Note: the PDK is modified. The flow below ran on IHP SG13G2 with a modified .lib file, in which the cells' delays, pin capacitances and power were randomly rescaled. The results are therefore not those of the original IHP SG13G2. The other PDK files (.lef, .gds, wire RC) are unchanged.

==> src/rtl/adder_seq_pkg.sv <==
// Shared types and helpers for the adder operand sequencer.
package adder_seq_pkg;

    localparam int unsigned WIDTH     = 4;
    localparam int unsigned ERR_CNT_W = 8;

    typedef enum logic [1:0] {
        IDLE   = 2'd0,
        SETTLE = 2'd1,
        RESULT = 2'd2
    } state_t;

    // Reference result at full width so the carry out is kept.
    function automatic logic [WIDTH:0] golden_sum(
        input logic [WIDTH-1:0] a,
        input logic [WIDTH-1:0] b,
        input logic             ci
    );
        return (WIDTH+1)'(a) + (WIDTH+1)'(b) + (WIDTH+1)'(ci);
    endfunction

endpackage

==> src/rtl/adder_op_seq.sv <==
// Operand sequencer and checked result capture around a slow combinational adder.
module adder_op_seq #(
    parameter int unsigned WIDTH         = adder_seq_pkg::WIDTH,
    parameter int unsigned SETTLE_CYCLES = 2,
    parameter int unsigned ERR_CNT_W     = adder_seq_pkg::ERR_CNT_W
) (
    input  logic                 clk,
    input  logic                 rst,
    input  logic                 in_valid,
    output logic                 in_ready,
    input  logic [WIDTH-1:0]     in_a,
    input  logic [WIDTH-1:0]     in_b,
    input  logic                 in_ci,
    output logic [WIDTH-1:0]     add_a,
    output logic [WIDTH-1:0]     add_b,
    output logic                 add_ci,
    input  logic [WIDTH-1:0]     add_sum,
    input  logic                 add_co,
    output logic                 out_valid,
    input  logic                 out_ready,
    output logic [WIDTH-1:0]     out_sum,
    output logic                 out_co,
    output logic                 out_err,
    output logic [ERR_CNT_W-1:0] err_cnt,
    output logic                 busy
);
    import adder_seq_pkg::*;

    localparam int unsigned CNT_W = (SETTLE_CYCLES > 1) ? $clog2(SETTLE_CYCLES) : 1;

    state_t             state;
    logic [CNT_W-1:0]   cnt;
    logic [WIDTH:0]     golden;
    logic               accept;
    logic               mismatch;

    assign in_ready = (state == IDLE) || ((state == RESULT) && out_ready);
    assign accept   = in_valid && in_ready;
    assign mismatch = ({add_co, add_sum} != golden);
    assign busy     = (state != IDLE);

    // Accept is evaluated after the state case so it wins on the back-to-back retire edge.
    always_ff @(posedge clk) begin
        if (rst) begin
            state     <= IDLE;
            cnt       <= '0;
            golden    <= '0;
            add_a     <= '0;
            add_b     <= '0;
            add_ci    <= 1'b0;
            out_valid <= 1'b0;
            out_sum   <= '0;
            out_co    <= 1'b0;
            out_err   <= 1'b0;
            err_cnt   <= '0;
        end else begin
            case (state)
                IDLE: begin
                end
                SETTLE: begin
                    if (cnt != '0) begin
                        cnt <= cnt - CNT_W'(1);
                    end else begin
                        out_sum   <= add_sum;
                        out_co    <= add_co;
                        out_err   <= mismatch;
                        out_valid <= 1'b1;
                        state     <= RESULT;
                        if (mismatch && (err_cnt != '1)) begin
                            err_cnt <= err_cnt + ERR_CNT_W'(1);
                        end
                    end
                end
                RESULT: begin
                    if (out_ready) begin
                        out_valid <= 1'b0;
                        state     <= IDLE;
                    end
                end
                default: begin
                    state <= IDLE;
                end
            endcase

            if (accept) begin
                add_a  <= in_a;
                add_b  <= in_b;
                add_ci <= in_ci;
                golden <= (WIDTH+1)'(golden_sum(in_a, in_b, in_ci));
                cnt    <= CNT_W'(SETTLE_CYCLES - 1);
                state  <= SETTLE;
            end
        end
    end

endmodule
==> config.mk <==
export PLATFORM = ihp-sg13g2
export DESIGN_NAME = adder_op_seq
export DESIGN_NICKNAME = d
export VERILOG_FILES = /design/src/rtl/adder_seq_pkg.sv /design/src/rtl/adder_op_seq.sv
export SDC_FILE = /design/constraint.sdc
export NUM_CORES = 1
export LEC_CHECK = 0
export BUFFER_PORTS_ARGS = -buffer_cell sg13g2_buf_2
export CAP_MARGIN = 5
export CELL_PAD_IN_SITES_DETAIL_PLACEMENT = 2
export CELL_PAD_IN_SITES_GLOBAL_PLACEMENT = 2
export CORE_ASPECT_RATIO = 0.7
export CORE_MARGIN = 20
export CORE_UTILIZATION = 35
export CTS_CLUSTER_SIZE = 8
export DETAILED_ROUTE_END_ITERATION = 8
export LIB_FILES = /design/modified/sg13g2_stdcell_typ_1p20V_25C.lib
export PLACE_DENSITY = 0.89
export SLEW_MARGIN = 20
export SYNTH_ARGS = -nofsm -noshare
export SYNTH_HDL_FRONTEND = slang
export SYNTH_SLANG_ARGS = --single-unit
==> constraint.sdc <==
create_clock -name clk -period 2.6 [get_ports clk]
set_clock_uncertainty 0.2 [all_clocks]
set_input_delay 0.65 -clock clk [delete_from_list [all_inputs] [get_ports clk]]
set_output_delay 0.65 -clock clk [all_outputs]
set_load 0.05 [all_outputs]
==> ihp-sg13g2_excerpts/config.mk <==
# Excerpt of ihp-sg13g2/config.mk
# A value set with ?= is a default, which the design's own settings replace.
export DONT_USE_CELLS += \
sg13g2_lgcp_1 \
sg13g2_sighold \
sg13g2_slgcp_1 \
sg13g2_dfrbp_2
export IO_PLACER_V ?= Metal2
export IO_PLACER_H ?= Metal3
export MIN_ROUTING_LAYER    ?= Metal2
export MAX_ROUTING_LAYER    ?= Metal5
==> ihp-sg13g2_excerpts/tech.lef <==
# Excerpt of ihp-sg13g2/lef/sg13g2_tech.lef
LAYER Metal1
  TYPE ROUTING ;
  DIRECTION HORIZONTAL ;
  PITCH 0.42 ;
  WIDTH 0.16 ;
END Metal1
LAYER Metal2
  TYPE ROUTING ;
  DIRECTION VERTICAL ;
  PITCH 0.48 ;
  WIDTH 0.20 ;
END Metal2
LAYER Metal3
  TYPE ROUTING ;
  DIRECTION HORIZONTAL ;
  PITCH 0.42 ;
  WIDTH 0.20 ;
END Metal3
LAYER Metal4
  TYPE ROUTING ;
  DIRECTION VERTICAL ;
  PITCH 0.48 ;
  WIDTH 0.20 ;
END Metal4
LAYER Metal5
  TYPE ROUTING ;
  DIRECTION HORIZONTAL ;
  PITCH 0.42 ;
  WIDTH 0.20 ;
END Metal5
# Excerpt of ihp-sg13g2/lef/sg13g2_stdcell.lef
SITE CoreSite
  CLASS CORE ;
  SIZE 0.48 BY 3.78 ;
END CoreSite
==> ihp-sg13g2_excerpts/setRC.tcl <==
# Excerpt of ihp-sg13g2/setRC.tcl
# Resistance in kohm and capacitance in pF, per um of wire. Final timing uses extracted values instead.
set_layer_rc -layer Metal2 -resistance 2.53519E-03 -capacitance 1.69121E-04
set_layer_rc -layer Metal3 -resistance 1.54329E-03 -capacitance 1.82832E-04
set_layer_rc -layer Metal4 -resistance 6.31424E-04 -capacitance 1.66454E-04
set_layer_rc -layer Metal5 -resistance 6.84051E-04 -capacitance 8.57431E-05
set_wire_rc -signal -resistance 2.07259E-03 -capacitance 1.73072E-04
set_wire_rc -clock -resistance 2.48603E-03 -capacitance 1.44812E-04
==> ihp-sg13g2_excerpts/modified/cells.lib <==
/* modified .lib: these are not the original PDK's values */
/* An excerpt, not the whole library; the values are the modified ones that the flow read. Cells:
   for some kinds of gate, the type with the most total area after synthesis of run 1. Some cells of
   the worst setup path after synthesis of run 1 are included. Delay tables are given for some arcs
   of that path, cut to the rows and columns near its slews and loads. The other tables are samples,
   cut to their first index points. Everything else is left out. */
/* /design/modified/sg13g2_stdcell_typ_1p20V_25C.lib (modified) */
library (sg13g2_stdcell_typ_1p20V_25C) {
  delay_model : table_lookup;
  capacitive_load_unit (1,pf);
  leakage_power_unit : "1pW";
  time_unit : "1ns";
  voltage_unit : "1V";
  input_threshold_pct_fall : 50;
  input_threshold_pct_rise : 50;
  nom_voltage : 1.2;
  output_threshold_pct_fall : 50;
  output_threshold_pct_rise : 50;
  slew_lower_threshold_pct_fall : 20;
  slew_lower_threshold_pct_rise : 20;
  slew_upper_threshold_pct_fall : 80;
  slew_upper_threshold_pct_rise : 80;
  power_lut_template (POWER_7x7ds1) {
    variable_1 : input_transition_time;
    variable_2 : total_output_net_capacitance;
  }
  lu_table_template (TIMING_DELAY_7x7ds1) {
    variable_1 : input_net_transition;
    variable_2 : total_output_net_capacitance;
  }
  power_lut_template (passive_POWER_7x1ds1) {
    variable_1 : input_transition_time;
  }
  cell (sg13g2_a21oi_1) {
    area : 9.072;
    cell_leakage_power : 100.74;
    pin (Y) {
      direction : "output";
      function : "!((A1*A2)+B1)";
      timing () {
        related_pin : "A1";
        timing_sense : negative_unate;
        timing_type : combinational;
        cell_rise (TIMING_DELAY_7x7ds1) {
          index_1 ("0.0186, 0.0966");
          index_2 ("0.001, 0.0234");
          values ( \
            "0.0637979, 0.243036", \
            "0.098801, 0.28718" \
          );
        }
      }
      internal_power () {
        related_pin : "B1";
        rise_power (POWER_7x7ds1) {
          index_1 ("0.0186, 0.0966");
          index_2 ("0.001, 0.0234");
          values ( \
            "0.00255754, 0.00306783", \
            "0.00248975, 0.00278401" \
          );
        }
      }
    }
    pin (A1) {
      direction : "input";
      capacitance : 0.00210974;
      rise_capacitance : 0.00209014;
      fall_capacitance : 0.00212934;
    }
    pin (A2) {
      direction : "input";
      capacitance : 0.00213464;
      rise_capacitance : 0.00216707;
      fall_capacitance : 0.00210221;
    }
    pin (B1) {
      direction : "input";
      capacitance : 0.0020148;
      rise_capacitance : 0.00206416;
      fall_capacitance : 0.00196545;
    }
  }
  cell (sg13g2_and3_1) {
    area : 12.7008;
    cell_leakage_power : 184.794;
    pin (X) {
      direction : "output";
      function : "(A*B*C)";
      timing () {
        related_pin : "A";
        timing_sense : positive_unate;
        timing_type : combinational;
        cell_rise (TIMING_DELAY_7x7ds1) {
          index_1 ("0.0186, 0.0966");
          index_2 ("0.001, 0.0234, 0.039");
          values ( \
            "0.0943954, 0.173783, 0.219945", \
            "0.127785, 0.207709, 0.254172" \
          );
        }
      }
    }
    pin (A) {
      direction : "input";
      capacitance : 0.00245965;
      rise_capacitance : 0.00245274;
      fall_capacitance : 0.00246655;
    }
    pin (B) {
      direction : "input";
      capacitance : 0.00243898;
      rise_capacitance : 0.00247983;
      fall_capacitance : 0.00239812;
    }
    pin (C) {
      direction : "input";
      capacitance : 0.00244681;
      rise_capacitance : 0.00249931;
      fall_capacitance : 0.0023943;
    }
  }
  cell (sg13g2_buf_1) {
    area : 7.2576;
    cell_leakage_power : 125.761;
    pin (X) {
      direction : "output";
      function : "A";
      timing () {
        related_pin : "A";
        timing_sense : positive_unate;
        timing_type : combinational;
        cell_rise (TIMING_DELAY_7x7ds1) {
          index_1 ("0.0186, 0.0966");
          index_2 ("0.001, 0.0234, 0.039");
          values ( \
            "0.0521859, 0.121081, 0.166836", \
            "0.087123, 0.156689, 0.202519" \
          );
        }
      }
    }
    pin (A) {
      direction : "input";
      capacitance : 0.00172018;
      rise_capacitance : 0.00174247;
      fall_capacitance : 0.00169788;
    }
  }
  cell (sg13g2_dfrbpq_1) {
    area : 48.9888;
    cell_leakage_power : 576.883;
    pin (Q) {
      direction : "output";
      function : "IQ";
      timing () {
        related_pin : "CLK";
        timing_sense : non_unate;
        timing_type : rising_edge;
        cell_rise (TIMING_DELAY_7x7ds1) {
          index_1 ("0.0186, 0.0966");
          index_2 ("0.001, 0.0234");
          values ( \
            "0.211021, 0.299101", \
            "0.261742, 0.350598" \
          );
        }
      }
    }
    pin (CLK) {
      direction : "input";
      capacitance : 0.00282507;
      rise_capacitance : 0.00302874;
      fall_capacitance : 0.00258746;
      internal_power () {
        rise_power (passive_POWER_7x1ds1) {
          index_1 ("0.0186, 0.0966");
          values ( \
            "0.0169016, 0.0163106" \
          );
        }
      }
    }
    pin (D) {
      direction : "input";
      capacitance : 0.00144801;
      rise_capacitance : 0.00143772;
      fall_capacitance : 0.00145831;
    }
    pin (RESET_B) {
      direction : "input";
      capacitance : 0.00518839;
      rise_capacitance : 0.00519852;
      fall_capacitance : 0.00517995;
    }
    ff (IQ,IQN) {
      clear : "RESET_B'";
      clocked_on : "CLK";
      next_state : "D";
    }
  }
  cell (sg13g2_inv_1) {
    area : 5.4432;
    cell_leakage_power : 50.4026;
    pin (Y) {
      direction : "output";
      function : "!(A)";
      timing () {
        related_pin : "A";
        timing_sense : negative_unate;
        timing_type : combinational;
        cell_rise (TIMING_DELAY_7x7ds1) {
          index_1 ("0.0186, 0.0966, 0.174");
          index_2 ("0.001, 0.0234, 0.039");
          values ( \
            "0.0390729, 0.161304, 0.24346", \
            "0.0756835, 0.24202, 0.32745", \
            "0.0939727, 0.305957, 0.40135" \
          );
        }
      }
    }
    pin (A) {
      direction : "input";
      capacitance : 0.00223661;
      rise_capacitance : 0.00227698;
      fall_capacitance : 0.00219625;
    }
  }
  cell (sg13g2_mux2_1) {
    area : 18.144;
    cell_leakage_power : 295.607;
    pin (X) {
      direction : "output";
      function : "(!S*A0)+(S*A1)";
      timing () {
        related_pin : "A0";
        timing_sense : positive_unate;
        timing_type : combinational;
        cell_rise (TIMING_DELAY_7x7ds1) {
          index_1 ("0.0186, 0.0966, 0.174");
          index_2 ("0.001, 0.0234, 0.039");
          values ( \
            "0.136862, 0.2592, 0.336098", \
            "0.198384, 0.321299, 0.398364", \
            "0.240249, 0.364711, 0.442024" \
          );
        }
      }
    }
    pin (A0) {
      direction : "input";
      capacitance : 0.00230786;
      rise_capacitance : 0.0023431;
      fall_capacitance : 0.00227261;
    }
    pin (A1) {
      direction : "input";
      capacitance : 0.00239423;
      rise_capacitance : 0.00242933;
      fall_capacitance : 0.00235913;
    }
    pin (S) {
      direction : "input";
      capacitance : 0.00419176;
      rise_capacitance : 0.00423017;
      fall_capacitance : 0.00415334;
    }
  }
  cell (sg13g2_nand2_1) {
    area : 7.2576;
    cell_leakage_power : 76.3709;
    pin (Y) {
      direction : "output";
      function : "!(A*B)";
      internal_power () {
        related_pin : "B";
        rise_power (POWER_7x7ds1) {
          index_1 ("0.0186, 0.0966, 0.174");
          index_2 ("0.001, 0.0234, 0.039");
          values ( \
            "0.00316495, 0.00340433, 0.00336428", \
            "0.00291743, 0.00318346, 0.00319189", \
            "0.00310619, 0.0030834, 0.00314361" \
          );
        }
      }
    }
    pin (A) {
      direction : "input";
      capacitance : 0.00303023;
      rise_capacitance : 0.00307402;
      fall_capacitance : 0.00298643;
    }
    pin (B) {
      direction : "input";
      capacitance : 0.00312703;
      rise_capacitance : 0.00325083;
      fall_capacitance : 0.00300321;
    }
  }
  cell (sg13g2_nand2_2) {
    area : 10.8864;
    pin (Y) {
      direction : "output";
      function : "!(A*B)";
      timing () {
        related_pin : "B";
        timing_sense : negative_unate;
        timing_type : combinational;
        cell_fall (TIMING_DELAY_7x7ds1) {
          index_1 ("0.6408, 1.263");
          index_2 ("0.001, 0.0468, 0.078");
          values ( \
            "0.185553, 0.568616, 0.73285", \
            "0.240099, 0.773151, 0.987035" \
          );
        }
      }
    }
    pin (A) {
      direction : "input";
      capacitance : 0.0058712;
      rise_capacitance : 0.00596843;
      fall_capacitance : 0.00577398;
    }
    pin (B) {
      direction : "input";
      capacitance : 0.00599879;
      rise_capacitance : 0.00624993;
      fall_capacitance : 0.00574765;
    }
  }
  cell (sg13g2_nor2_1) {
    area : 7.2576;
    cell_leakage_power : 102.825;
    pin (Y) {
      direction : "output";
      function : "!(A+B)";
      timing () {
        related_pin : "B";
        timing_sense : negative_unate;
        timing_type : combinational;
        cell_rise (TIMING_DELAY_7x7ds1) {
          index_1 ("0.0186, 0.0966");
          index_2 ("0.039, 0.0648");
          values ( \
            "0.490156, 0.771748", \
            "0.557424, 0.8401" \
          );
        }
      }
    }
    pin (A) {
      direction : "input";
      capacitance : 0.00240214;
      rise_capacitance : 0.00237962;
      fall_capacitance : 0.00242465;
    }
    pin (B) {
      direction : "input";
      capacitance : 0.00230606;
      rise_capacitance : 0.00236429;
      fall_capacitance : 0.00224782;
    }
  }
  cell (sg13g2_nor2b_1) {
    area : 9.072;
    pin (Y) {
      direction : "output";
      function : "!(A+!B_N)";
      timing () {
        related_pin : "A";
        timing_sense : negative_unate;
        timing_type : combinational;
        cell_fall (TIMING_DELAY_7x7ds1) {
          index_1 ("0.0186, 0.0966");
          index_2 ("0.001, 0.0234");
          values ( \
            "0.0415433, 0.140054", \
            "0.0818505, 0.227597" \
          );
        }
      }
    }
    pin (A) {
      direction : "input";
      capacitance : 0.00230955;
      rise_capacitance : 0.00236793;
      fall_capacitance : 0.00225117;
    }
    pin (B_N) {
      direction : "input";
      capacitance : 0.00179008;
      rise_capacitance : 0.00181394;
      fall_capacitance : 0.00176623;
    }
  }
  cell (sg13g2_nor3_1) {
    area : 9.072;
    pin (Y) {
      direction : "output";
      function : "!(A+B+C)";
      timing () {
        related_pin : "A";
        timing_sense : negative_unate;
        timing_type : combinational;
        cell_rise (TIMING_DELAY_7x7ds1) {
          index_1 ("0.0966, 0.174, 0.3294, 0.6408");
          index_2 ("0.001, 0.0234, 0.039");
          values ( \
            "0.194446, 0.57567, 0.835909", \
            "0.223955, 0.616898, 0.877544", \
            "0.263395, 0.691638, 0.95676", \
            "0.309478, 0.816833, 1.10141" \
          );
        }
      }
      timing () {
        related_pin : "C";
        timing_sense : negative_unate;
        timing_type : combinational;
        cell_fall (TIMING_DELAY_7x7ds1) {
          index_1 ("0.0966, 0.174, 0.3294");
          index_2 ("0.001, 0.0234");
          values ( \
            "0.0901045, 0.226942", \
            "0.11364, 0.292195", \
            "0.142877, 0.38931" \
          );
        }
      }
    }
    pin (A) {
      direction : "input";
      capacitance : 0.00237867;
      rise_capacitance : 0.0023464;
      fall_capacitance : 0.00241094;
    }
    pin (B) {
      direction : "input";
      capacitance : 0.00238759;
      rise_capacitance : 0.00237999;
      fall_capacitance : 0.00239519;
    }
    pin (C) {
      direction : "input";
      capacitance : 0.00229002;
      rise_capacitance : 0.00235118;
      fall_capacitance : 0.00222886;
    }
  }
  cell (sg13g2_o21ai_1) {
    area : 9.072;
    cell_leakage_power : 132.972;
    pin (Y) {
      direction : "output";
      function : "!((A1+A2)*B1)";
      timing () {
        related_pin : "A1";
        timing_sense : negative_unate;
        timing_type : combinational;
        cell_rise (TIMING_DELAY_7x7ds1) {
          index_1 ("0.0186, 0.0966");
          index_2 ("0.001, 0.0234");
          values ( \
            "0.106278, 0.355567", \
            "0.151604, 0.407091" \
          );
        }
      }
    }
    pin (A1) {
      direction : "input";
      capacitance : 0.00256238;
      rise_capacitance : 0.00263278;
      fall_capacitance : 0.00249198;
    }
    pin (A2) {
      direction : "input";
      capacitance : 0.00253886;
      rise_capacitance : 0.00268093;
      fall_capacitance : 0.00239678;
    }
    pin (B1) {
      direction : "input";
      capacitance : 0.00243932;
      rise_capacitance : 0.00250771;
      fall_capacitance : 0.00237093;
    }
  }
  cell (sg13g2_or2_1) {
    area : 9.072;
    cell_leakage_power : 136.725;
    pin (X) {
      direction : "output";
      function : "(A+B)";
      timing () {
        related_pin : "A";
        timing_sense : positive_unate;
        timing_type : combinational;
        cell_rise (TIMING_DELAY_7x7ds1) {
          index_1 ("0.0186, 0.0966, 0.174");
          index_2 ("0.001, 0.0234, 0.039");
          values ( \
            "0.0766587, 0.166384, 0.225453", \
            "0.127201, 0.217638, 0.276779", \
            "0.159796, 0.251415, 0.3105" \
          );
        }
      }
    }
    pin (A) {
      direction : "input";
      capacitance : 0.00251812;
      rise_capacitance : 0.00250849;
      fall_capacitance : 0.00252775;
    }
    pin (B) {
      direction : "input";
      capacitance : 0.00234306;
      rise_capacitance : 0.00239594;
      fall_capacitance : 0.00229018;
    }
  }
  cell (sg13g2_tiehi) {
    area : 7.2576;
    cell_leakage_power : 70.8406;
    pin (L_HI) {
      direction : "output";
      function : "1";
    }
  }
  cell (sg13g2_xnor2_1) {
    area : 14.5152;
    cell_leakage_power : 288.255;
    pin (Y) {
      direction : "output";
      function : "!(A^B)";
      timing () {
        related_pin : "A";
        timing_sense : non_unate;
        timing_type : combinational;
        cell_rise (TIMING_DELAY_7x7ds1) {
          index_1 ("0.0186, 0.0966");
          index_2 ("0.001, 0.0234");
          values ( \
            "0.0571159, 0.195736", \
            "0.0860347, 0.229512" \
          );
        }
      }
    }
    pin (A) {
      direction : "input";
      capacitance : 0.00567801;
      rise_capacitance : 0.00571153;
      fall_capacitance : 0.00564449;
    }
    pin (B) {
      direction : "input";
      capacitance : 0.00513919;
      rise_capacitance : 0.00516071;
      fall_capacitance : 0.00511768;
    }
  }
}
Results with the modified .lib:
# The excerpt's cells in the synthesized netlist of run 1
# synth_cells_by_type
cell,n,area_um2
dfrbpq_1,32,1567.6
nand2_1,36,261.3
a21oi_1,28,254.0
xnor2_1,8,116.1
nor2_1,12,87.1
nor3_1,6,54.4
inv_1,9,49.0
and3_1,3,38.1
o21ai_1,4,36.3
buf_1,4,29.0
or2_1,3,27.2
mux2_1,1,18.1
nor2b_1,2,18.1
nand2_2,1,10.9
tiehi,1,7.3
other types (16),37,440.9
total,187,3015.5

# Slew, load and delay along the worst setup path after synthesis of run 1
# OpenSTA, ideal clock, no wires.
# synth_launch
path_kind,input port to flip-flop
port_arrival_ns,0.6500
# synth_arcs
cell,arc,edges,input_slew_ns,fanout,load_pF,cell_delay_ns
nor2b_1,A->Y,rise->fall,0.0000,2,0.0053,0.0487
nor2_1,B->Y,fall->rise,0.0609,3,0.0588,0.7428
nand2_2,B->Y,rise->fall,0.9335,7,0.0170,0.3694
nor3_1,A->Y,fall->rise,0.2829,1,0.0024,0.2768
nor3_1,C->Y,rise->fall,0.1723,1,0.0015,0.1168
# synth_capture
arrival_ns,2.2044
required_ns,2.2118
slack_ns,0.0074

Results with the modified .lib:
==> run metrics, run 1 <==
Final Util 0.476; reg2reg end err_cnt[4]$_SDFFE_PP0P_; DR WL/cell about 25 um; Worst Path Max Fanout 4; Residual DRC 0; worst vdd ir 3.19 mV; CTS Buf Count 9; Initial DRT Pass Iterations 4; H-Tree Depth 3; Rows 19; pwr/cell area about 400 mW/mm^2; fmax about 0.46 GHz; crit start category primary input; RR Startpoint state[0]$_SDFFE_PP0P_; clock slew at reported path FFs roughly 0.04 ns; vias in the first global route between 1500 and 2000; syn avg cell area roughly 16 um^2; Ant. Diodes 0; Initial Utilization 0.380; area added between synthesis and finish 25.0%; Final Hold Viols 0; critical path capture point err_cnt[2]$_SDFFE_PP0P_; Gate Count Post-Synth 187; vias post-DR 1453; Total Wirelength roughly 7000 um; Leak roughly 320 nW; CTS Buffer Depth 2; routability cong. about 0.5; FF-to-FF path depth 5; tap cells 0; number of hold buffers added after CTS 0; Worst Setup End Kind flip-flop; Worst Setup SP add_sum[0]; die height about 120 um; Ports between 40 and 50; sequential area share after synthesis 0.520; clk sinks 32; worst hold path class flip-flop to flip-flop; Synth Register Bits 32; worst path cell trace buf_2 > xor2_1 > nor3_1 > a221oi_1 > xnor2_1 > nor2_1; pins over their fanout limit 0; dpl hpwl roughly 5600 um; Tmin final 2.19 ns; endpoints failing setup 0; Worst EP required ~2.4 ns; Post-Synthesis Cell Area slightly above 0.003 mm^2; final instance area roughly 0.0038 mm^2; WS Path Type primary input to flip-flop; slowest CP cell a221oi_1; Least-Margin Pin Slew ~0.48 ns; CTS resizes 0; Clk Tree Root Cell buf_4; setup_tns 0 ns; number of max-cap violations 0; status finished, final reports clean; Yosys warning total 1; area of the core 0.00793 mm^2; Chip Width 151 um; gr usage total 0.0577; register area 0.00157 mm^2; 1st-iter DRT viols 57; final net count between 200 and 300; Setup Buffers After CTS 0; RSZ-0062 raised after global routing false; multi-input combinational cell area between 0.001 and 0.0015 mm^2; Final ANT Viol Nets 0; Tcrit/Tclk final 0.841; Max Slew Vio Count 0; Max-slew headroom 0.810; filler instances between 500 and 600; DIE AREA approximately 0.018 mm^2; TritonCTS clock tree done; GRT overflow 0; Worst Path Arrival roughly 2.0 ns; CP max stage delay around 0.43 ns; Distinct cells, synth 31; Skew-Pair Late Insertion Delay around 0.23 ns; initial antenna violation count 0; non-filler cells, final 272; Placed Area approximately 0.0036 mm^2; first-pass GRT wire length roughly 11000 um; Via density 5.34; ratio of cells with drive above 1 in the final layout 0.210; FF-to-FF setup slack 0.47 ns; placed cell count between 200 and 300; I/O Buffers between 40 and 50; largest net degree at the start of global routing 9
==> cells in the mapped netlist <==
library cell  number  share of area
nand2b_1           2         0.0060
nor2_1            12          0.029
nor2b_2            1         0.0042
inv_1              9          0.016
and3_1             3          0.013
and4_1             1         0.0048
nand3_1            4          0.012
a21oi_2            1         0.0048
a21o_1             4          0.017
xor2_1             6          0.029
or2_2              1         0.0036
a21oi_1           28          0.084
nor4_1             1         0.0036
nand2_1           36          0.087
a22oi_1            1         0.0036
and2_1             4          0.012
a221oi_1           5          0.024
mux2_1             1         0.0060
buf_1              4         0.0096
nor2b_1            2         0.0060
xnor2_1            8          0.039
nor3_1             6          0.018
o21ai_1            4          0.012
nand3b_1           1         0.0042
tiehi              1         0.0024
or2_1              3         0.0090
dfrbpq_1          32           0.52
nand2b_2           1         0.0048
nand2_2            1         0.0036
buf_2              3         0.0090
nand4_1            1         0.0036
==> worst min-delay path by stage <==
| stage | endpoint | cells past startpoint | from | slack (ns) |
|---|---|---|---|---|
| finish | add_a[3]$_SDFFE_PP0P_ | 2 | add_a[3]$_SDFFE_PP0P_ | 0.24 |
| global route | add_a[0]$_SDFFE_PP0P_ | 2 | add_a[0]$_SDFFE_PP0P_ | 0.28 |
| CTS | add_a[3]$_SDFFE_PP0P_ | 2 | add_a[3]$_SDFFE_PP0P_ | 0.25 |
| detailed placement | out_sum[3]$_SDFFE_PP0P_ | 2 | out_sum[3]$_SDFFE_PP0P_ | 0.23 |
| global placement | out_co$_SDFFE_PP0P_ | 2 | out_co$_SDFFE_PP0P_ | 0.21 |
| floorplan | golden[0]$_SDFFE_PP0P_ | 2 | golden[0]$_SDFFE_PP0P_ | 0.21 |
==> flip-flops by register name (all words and copies together), names as in the netlist, 2 cells and up <==
register,cells
out_sum,4
err_cnt,8
golden,5
add_a,4
add_b,4
state,2
==> layout make-up <==
cell class,instances,share of cell area
flip-flops and latches,32,0.416
multi-input cells,138,0.354
repair buffers,52,0.121
tie cells,32,0.0616
clock buffers,9,0.0346
inverters,9,0.0130
==> placed cells by master (no fill, tap or decap) <==
cell type  count
buf_2         43
nand2_1       36
dfrbpq_1      32
tiehi         32
a21oi_1       28
nor2_1        12
inv_1          9
buf_4          9
buf_1          9
xnor2_1        8
nor3_1         6
xor2_1         6
a221oi_1       5
and2_1         4
o21ai_1        4
a21o_1         4
nand3_1        4
or2_1          3
and3_1         3
nor2b_1        2
nand2b_1       2
or2_2          1
nor2b_2        1
nand2b_2       1
nand2_2        1
nor4_1         1
a21oi_2        1
and4_1         1
mux2_1         1
nand3b_1       1
a22oi_1        1
nand4_1        1
==> per-stage QoR <==
step / setup slack (ns) / power, mW / hold slack (ns)
finish: 0.415 / 1.51 / 0.237
floorplan: 0.00744 / 1.19 / 0.209
detailed placement: 0.257 / 1.25 / 0.229
global placement: 0.359 / 1.24 / 0.212
global route: 0.225 / 1.55 / 0.281
CTS: 0.459 / 1.52 / 0.246
==> routing by layer <==
metal,global-route usage,wire [um]
Metal4,0,7
Metal5,0,0
Metal2,0.133,3620
Metal3,0.101,3280
==> cells by family after synthesis <==
family | Yosys count | share of synthesized area
xor+xnor | 14 | 0.0674
simple gates | 80 | 0.224
mux | 1 | 0.00602
compound gates | 43 | 0.146
flops | 32 | 0.520
other cells | 1 | 0.00241
buf+inv | 16 | 0.0349
==> report_power, final <==
group | switching, mW | internal [mW] | total (mW)
clock | 0.116 | 0.160 | 0.276
combinational | 0.0910 | 0.0625 | 0.154
sequential | 0.0117 | 1.07 | 1.08
==> critical path, delay by kind of cell <==
family                 cells  cell delay, ns
XOR/XNOR                   2            0.30
AND/OR/NAND/NOR            2            0.57
buffers and inverters      1            0.07
AO/OA/AOI/OAI              1            0.43
Power figures use the tool's default switching activity.
==> run 2: changes to the inputs <==
--- a/config.mk
+++ b/config.mk
@@ -5,17 +5,18 @@
 export SDC_FILE = /design/constraint.sdc
 export NUM_CORES = 1
 export LEC_CHECK = 0
+export ABC_AREA = 1
 export BUFFER_PORTS_ARGS = -buffer_cell sg13g2_buf_2
 export CAP_MARGIN = 5
 export CELL_PAD_IN_SITES_DETAIL_PLACEMENT = 2
 export CELL_PAD_IN_SITES_GLOBAL_PLACEMENT = 2
 export CORE_ASPECT_RATIO = 0.7
 export CORE_MARGIN = 20
-export CORE_UTILIZATION = 35
+export CORE_UTILIZATION = 34
 export CTS_CLUSTER_SIZE = 8
 export DETAILED_ROUTE_END_ITERATION = 8
 export LIB_FILES = /design/modified/sg13g2_stdcell_typ_1p20V_25C.lib
-export PLACE_DENSITY = 0.89
+export PLACE_DENSITY = 0.87
 export SLEW_MARGIN = 20
 export SYNTH_ARGS = -nofsm -noshare
 export SYNTH_HDL_FRONTEND = slang
==> constraint.sdc (replaced) <==
create_clock -name clk -period 2.3 [get_ports clk]
set_clock_uncertainty 0.2 [all_clocks]
set_input_delay 0.575 -clock clk [delete_from_list [all_inputs] [get_ports clk]]
set_output_delay 0.575 -clock clk [all_outputs]
set_load 0.05 [all_outputs]
Results with the modified .lib:
==> run metrics, run 2 <==
DIE AREA 0.0184 mm^2; Max Slew Vio Count 0; Final Hold Viols 0; slowest CP cell dfrbpq_1; crit start category flip-flop; CTS resizes 0; Total Wirelength 6630 um; tap cells 0; 1st-iter DRT viols 35; number of hold buffers added after CTS 0; initial antenna violation count 0; CP max stage delay 0.33 ns; Initial Utilization 0.360; register area ~0.0016 mm^2; CTS Buf Count 9; Leak approximately 360 nW; Ant. Diodes 0; largest cells by area after synthesis dfrbpq_1 (51%), o21ai_1 (6.5%), a21oi_1 (5.3%); pwr/cell area between 400 and 500 mW/mm^2; Worst Path Max Fanout 8; I/O Buffers 43; area added between synthesis and finish 27.9%; most common cell after layout, fill and taps aside buf_2; Residual DRC 0; vias post-DR approximately 1400; Chip Width around 150 um; worst hold path class flip-flop to flip-flop; top-count cell post-synth dfrbpq_1; WS Path Type flip-flop to flip-flop; commonest non-fill, non-tap cells in the layout buf_2 (45), tiehi (32), dfrbpq_1 (31); pins over their fanout limit 0; fmax around 0.48 GHz; RSZ-0062 raised after global routing false; Yosys warning total 1; Top Registers err_cnt x8, golden x5; status finished, final reports clean; number of max-cap violations 0; gr usage total 0.0530; Initial DRT Pass Iterations 3; vias in the first global route approximately 1600; H-Tree Depth 3; Synth area leader dfrbpq_1; Tmin final about 2.1 ns; crit-path leading delay family simple AND/OR/NAND/NOR gates; ratio of cells with drive above 1 in the final layout 0.306; share of the synthesized area in the top cell type 0.509; largest net degree at the start of global routing 9; DR WL/cell 22.6 um; Synth Register Bits 32; CTS Buffer Depth 2; max reg flops 8; endpoints failing setup 0; filler instances about 600; Setup Buffers After CTS 0; first-pass GRT wire length roughly 11000 um; Max-slew headroom 0.915; Worst Path Arrival 1.93 ns; Gate Count Post-Synth roughly 200; clock slew at reported path FFs approximately 0.040 ns; dpl hpwl 5380 um; Least-Margin Pin Slew between 0.2 and 0.25 ns; Via density roughly 4.8; worst path cell trace inv_8 > nor2_2 > nand2_2 > nor2_2 > and3_2 > nand2_2 > buf_2 > a21oi_2 > inv_2 > a21oi_2; clk sinks 32; Clk Tree Root Cell buf_4; routability cong. roughly 0.51; GRT overflow 0; Ports 44; multi-input combinational cell area between 0.001 and 0.0015 mm^2; Worst EP required 2.16 ns; FF-to-FF setup slack 0.22 ns; syn avg cell area 15.7 um^2; Distinct cells, synth 27; Power, Total around 1.8 mW; area of the core approximately 0.0086 mm^2; Skew-Pair Late Insertion Delay approximately 0.23 ns; die height around 120 um; Rows 20; final net count between 300 and 400; Worst Setup End Kind flip-flop; worst vdd ir 4.62 mV; sequential area share after synthesis 0.509; TritonCTS clock tree done; Synth Flop Type dfrbpq_1; Biggest register err_cnt; Post-Synthesis Cell Area 0.00308 mm^2; Final Util 0.460; top cells by count, synth dfrbpq_1 (32), inv_1 (27), nand2_1 (22), o21ai_1 (22), a21oi_1 (18); Tcrit/Tclk final 0.904; Final ANT Viol Nets 0; CP bufs+invs 3
-- run 2: cell type report --
cell class | count | share of cell area
Sequential cell | 32 | 0.398
Inverter | 38 | 0.0649
Multi-Input combinational cell | 120 | 0.308
Timing Repair Buffer | 56 | 0.124
Clock buffer | 16 | 0.0461
Tie cell | 32 | 0.0590
-- run 2: worst paths after layout --
path	from	to	cells past startpoint
setup / recovery	err_cnt[0]$_SDFFE_PP0P_	err_cnt[4]$_SDFFE_PP0P_	10
hold / removal	out_valid$_SDFFE_PP0P_	out_valid$_SDFFE_PP0P_	2
setup reg to reg	err_cnt[0]$_SDFFE_PP0P_	err_cnt[4]$_SDFFE_PP0P_	10
hold reg to reg	out_valid$_SDFFE_PP0P_	out_valid$_SDFFE_PP0P_	2
-- run 2: worst min-delay path: stages (launching register included) --
cell	delay, ns
dfrbpq_1	0.24
nand2_1	0.07
a21oi_1	0.08
-- run 2: stage by stage --
stage          setup WS [ns]  cells  setup TNS [ns]  area, um^2  hold WS [ns]
3_5_place_dp          0.0794    278               0        3760         0.227
6_report               0.221    294               0        3940         0.238
5_1_grt               0.0483    294               0        3940         0.276
3_3_place_gp           0.201    278               0        3760         0.221
4_1_cts                0.146    294               0        3940         0.245
2_1_floorplan        -0.0726    227          -0.817        3320         0.219
-- run 2: kinds of logic (layout without fill, tap and decap cells) --
family | count (synthesis) | in the layout | synth area share
flops | 32 | 32 | 0.509
xor+xnor | 13 | 13 | 0.0613
compound gates | 53 | 53 | 0.177
simple gates | 54 | 54 | 0.151
buf+inv | 43 | 110 | 0.0990
other cells | 1 | 32 | 0.00236
-- run 2: report_power, final --
| part | internal [mW] | switching, mW | total, mW |
|---|---|---|---|
| clock | 0.225 | 0.136 | 0.361 |
| sequential | 1.22 | 0.0139 | 1.23 |
| combinational | 0.0673 | 0.113 | 0.180 |
-- run 2: per-layer routing --
metal | global-route usage | up-vias | wire (um)
Metal1 | - | 811 | -
Metal2 | 0.132 | 607 | 3630
Metal3 | 0.0859 | 0 | 3010
Metal4 | 0 | 0 | 0
Metal5 | 0 | - | 0
==> run 3: changes to the inputs <==
--- a/config.mk
+++ b/config.mk
@@ -10,8 +10,8 @@
 export CAP_MARGIN = 5
 export CELL_PAD_IN_SITES_DETAIL_PLACEMENT = 2
 export CELL_PAD_IN_SITES_GLOBAL_PLACEMENT = 2
-export CORE_ASPECT_RATIO = 0.7
-export CORE_MARGIN = 20
+export CORE_ASPECT_RATIO = 1.2
+export CORE_MARGIN = 24
 export CORE_UTILIZATION = 34
 export CTS_CLUSTER_SIZE = 8
 export DETAILED_ROUTE_END_ITERATION = 8
Results with the modified .lib:
==> run metrics, run 3 (synthesized netlist as in run 2, its figures left out) <==
status finished, final reports clean; Max-slew headroom 0.893; worst path cell trace inv_8 > nor2_2 > nand2_2 > nor2_2 > and3_2 > nand2_2 > buf_2 > a21oi_2 > inv_2 > a21oi_2; Worst Path Arrival between 1.5 and 2 ns; max reg flops 8; Chip Width roughly 130 um; Worst EP required approximately 2.2 ns; area of the core around 0.0085 mm^2; crit-path leading delay family simple AND/OR/NAND/NOR gates; Tcrit/Tclk final 0.921; pins over their fanout limit 0; tap cells 0; number of hold buffers added after CTS 0; Worst Path Max Fanout 8; area added between synthesis and finish 28.0%; Initial Utilization 0.363; CTS Buffer Depth 2; Power, Total 1.77 mW; DR WL/cell about 23 um; WS Path Type flip-flop to flip-flop; initial antenna violation count 0; TritonCTS clock tree done; Biggest register err_cnt; setup_tns 0 ns; WHS 0.244 ns; worst vdd ir 4.42 mV; clk sinks 32; worst hold path class flip-flop to flip-flop; endpoints failing setup 0; CP bufs+invs 3; Leak 347 nW; Final Util 0.464; CP max stage delay ~0.33 ns; Final Hold Viols 0; Least-Margin Pin Slew about 0.27 ns; gr usage total 0.0471; final net count approximately 310; RSZ-0062 raised after global routing false; vias in the first global route about 1600; Ports between 40 and 50; H-Tree Depth 3; number of max-cap violations 0; fmax roughly 0.47 GHz; I/O Buffers between 40 and 50; Ant. Diodes 0; Final ANT Viol Nets 0; dpl hpwl roughly 5500 um; Total Wirelength between 6000 and 7000 um; die height between 150 and 200 um; Top Registers err_cnt x8, golden x5; Max Slew Vio Count 0; crit start category flip-flop; Via density between 4 and 5; Skew-Pair Late Insertion Delay around 0.23 ns; Residual DRC 0; vias post-DR 1435; GRT overflow 0; DIE AREA approximately 0.021 mm^2; Clk Tree Root Cell buf_4; slowest CP cell dfrbpq_1; Tmin final roughly 2.1 ns; most common cell after layout, fill and taps aside buf_2; first-pass GRT wire length 10300 um; commonest non-fill, non-tap cells in the layout buf_2 (45), tiehi (32), dfrbpq_1 (30); largest net degree at the start of global routing 9; pwr/cell area 450 mW/mm^2; routability cong. ~0.5; ratio of cells with drive above 1 in the final layout 0.310; Initial DRT Pass Iterations 4; clock slew at reported path FFs roughly 0.040 ns; Rows 26; CTS Buf Count 9; Worst Setup End Kind flip-flop; 1st-iter DRT viols 65
-- run 3: changes by cell type in the layout (fill, tap and decap cells not counted) --
cell,change
dfrbpq_1,-1
dfrbpq_2,+1
-- run 3: worst register-to-register path: stages, from the launching register on --
cell and delay, ns:
dfrbpq_1 0.33, inv_8 0.09, nor2_2 0.19, nand2_2 0.16
nor2_2 0.18, and3_2 0.20, nand2_2 0.13, buf_2 0.17
a21oi_2 0.13, inv_2 0.09, a21oi_2 0.08
-- run 3: layout make-up --
class | instances | area [um^2]
clock buffer | 16 | 181
fill | 609 | 4550
inverter | 38 | 256
multi-input combinational | 120 | 1210
sequential | 32 | 1570
tie | 32 | 232
timing repair buffer | 56 | 488
-- run 3: report_power, final --
group          total, mW  internal [mW]  switching (mW)
clock              0.358          0.225           0.133
sequential          1.24           1.22          0.0142
combinational      0.179         0.0668           0.112
total               1.77           1.51           0.259
-- run 3: layer usage --
metal	vias up	wire length (um)	GRT usage
Metal3	9	2450	0.0611
Metal1	809	-	-
Metal2	617	4120	0.135
Metal4	0	46	0
Metal5	-	0	0
-- run 3: timing repair --
item | 4_1_cts | 5_1_grt
setup buffers | 0 | 2
setup endpoints to repair | 0 | 4
resized for setup | 0 | 2
-- run 3: final timing paths --
| check | start | endpoint | slack [ns] | cells after the start |
|---|---|---|---|---|
| max reg2reg | err_cnt[0]$_SDFFE_PP0P_ | err_cnt[4]$_SDFFE_PP0P_ | 0.18 | 10 |
| max | err_cnt[0]$_SDFFE_PP0P_ | err_cnt[4]$_SDFFE_PP0P_ | 0.18 | 10 |
| min | add_a[2]$_SDFFE_PP0P_ | add_a[2]$_SDFFE_PP0P_ | 0.24 | 2 |
| min reg2reg | add_a[2]$_SDFFE_PP0P_ | add_a[2]$_SDFFE_PP0P_ | 0.24 | 2 |
-- run 3: per-stage QoR --
step	setup slack [ns]	cells	instance area (um^2)
after floorplan	-0.0726	227	3320
after global placement	0.169	276	3740
after detailed placement	0.0649	276	3740
after CTS	0.0413	292	3920
after global routing	0.0126	294	3940
final	0.181	294	3940
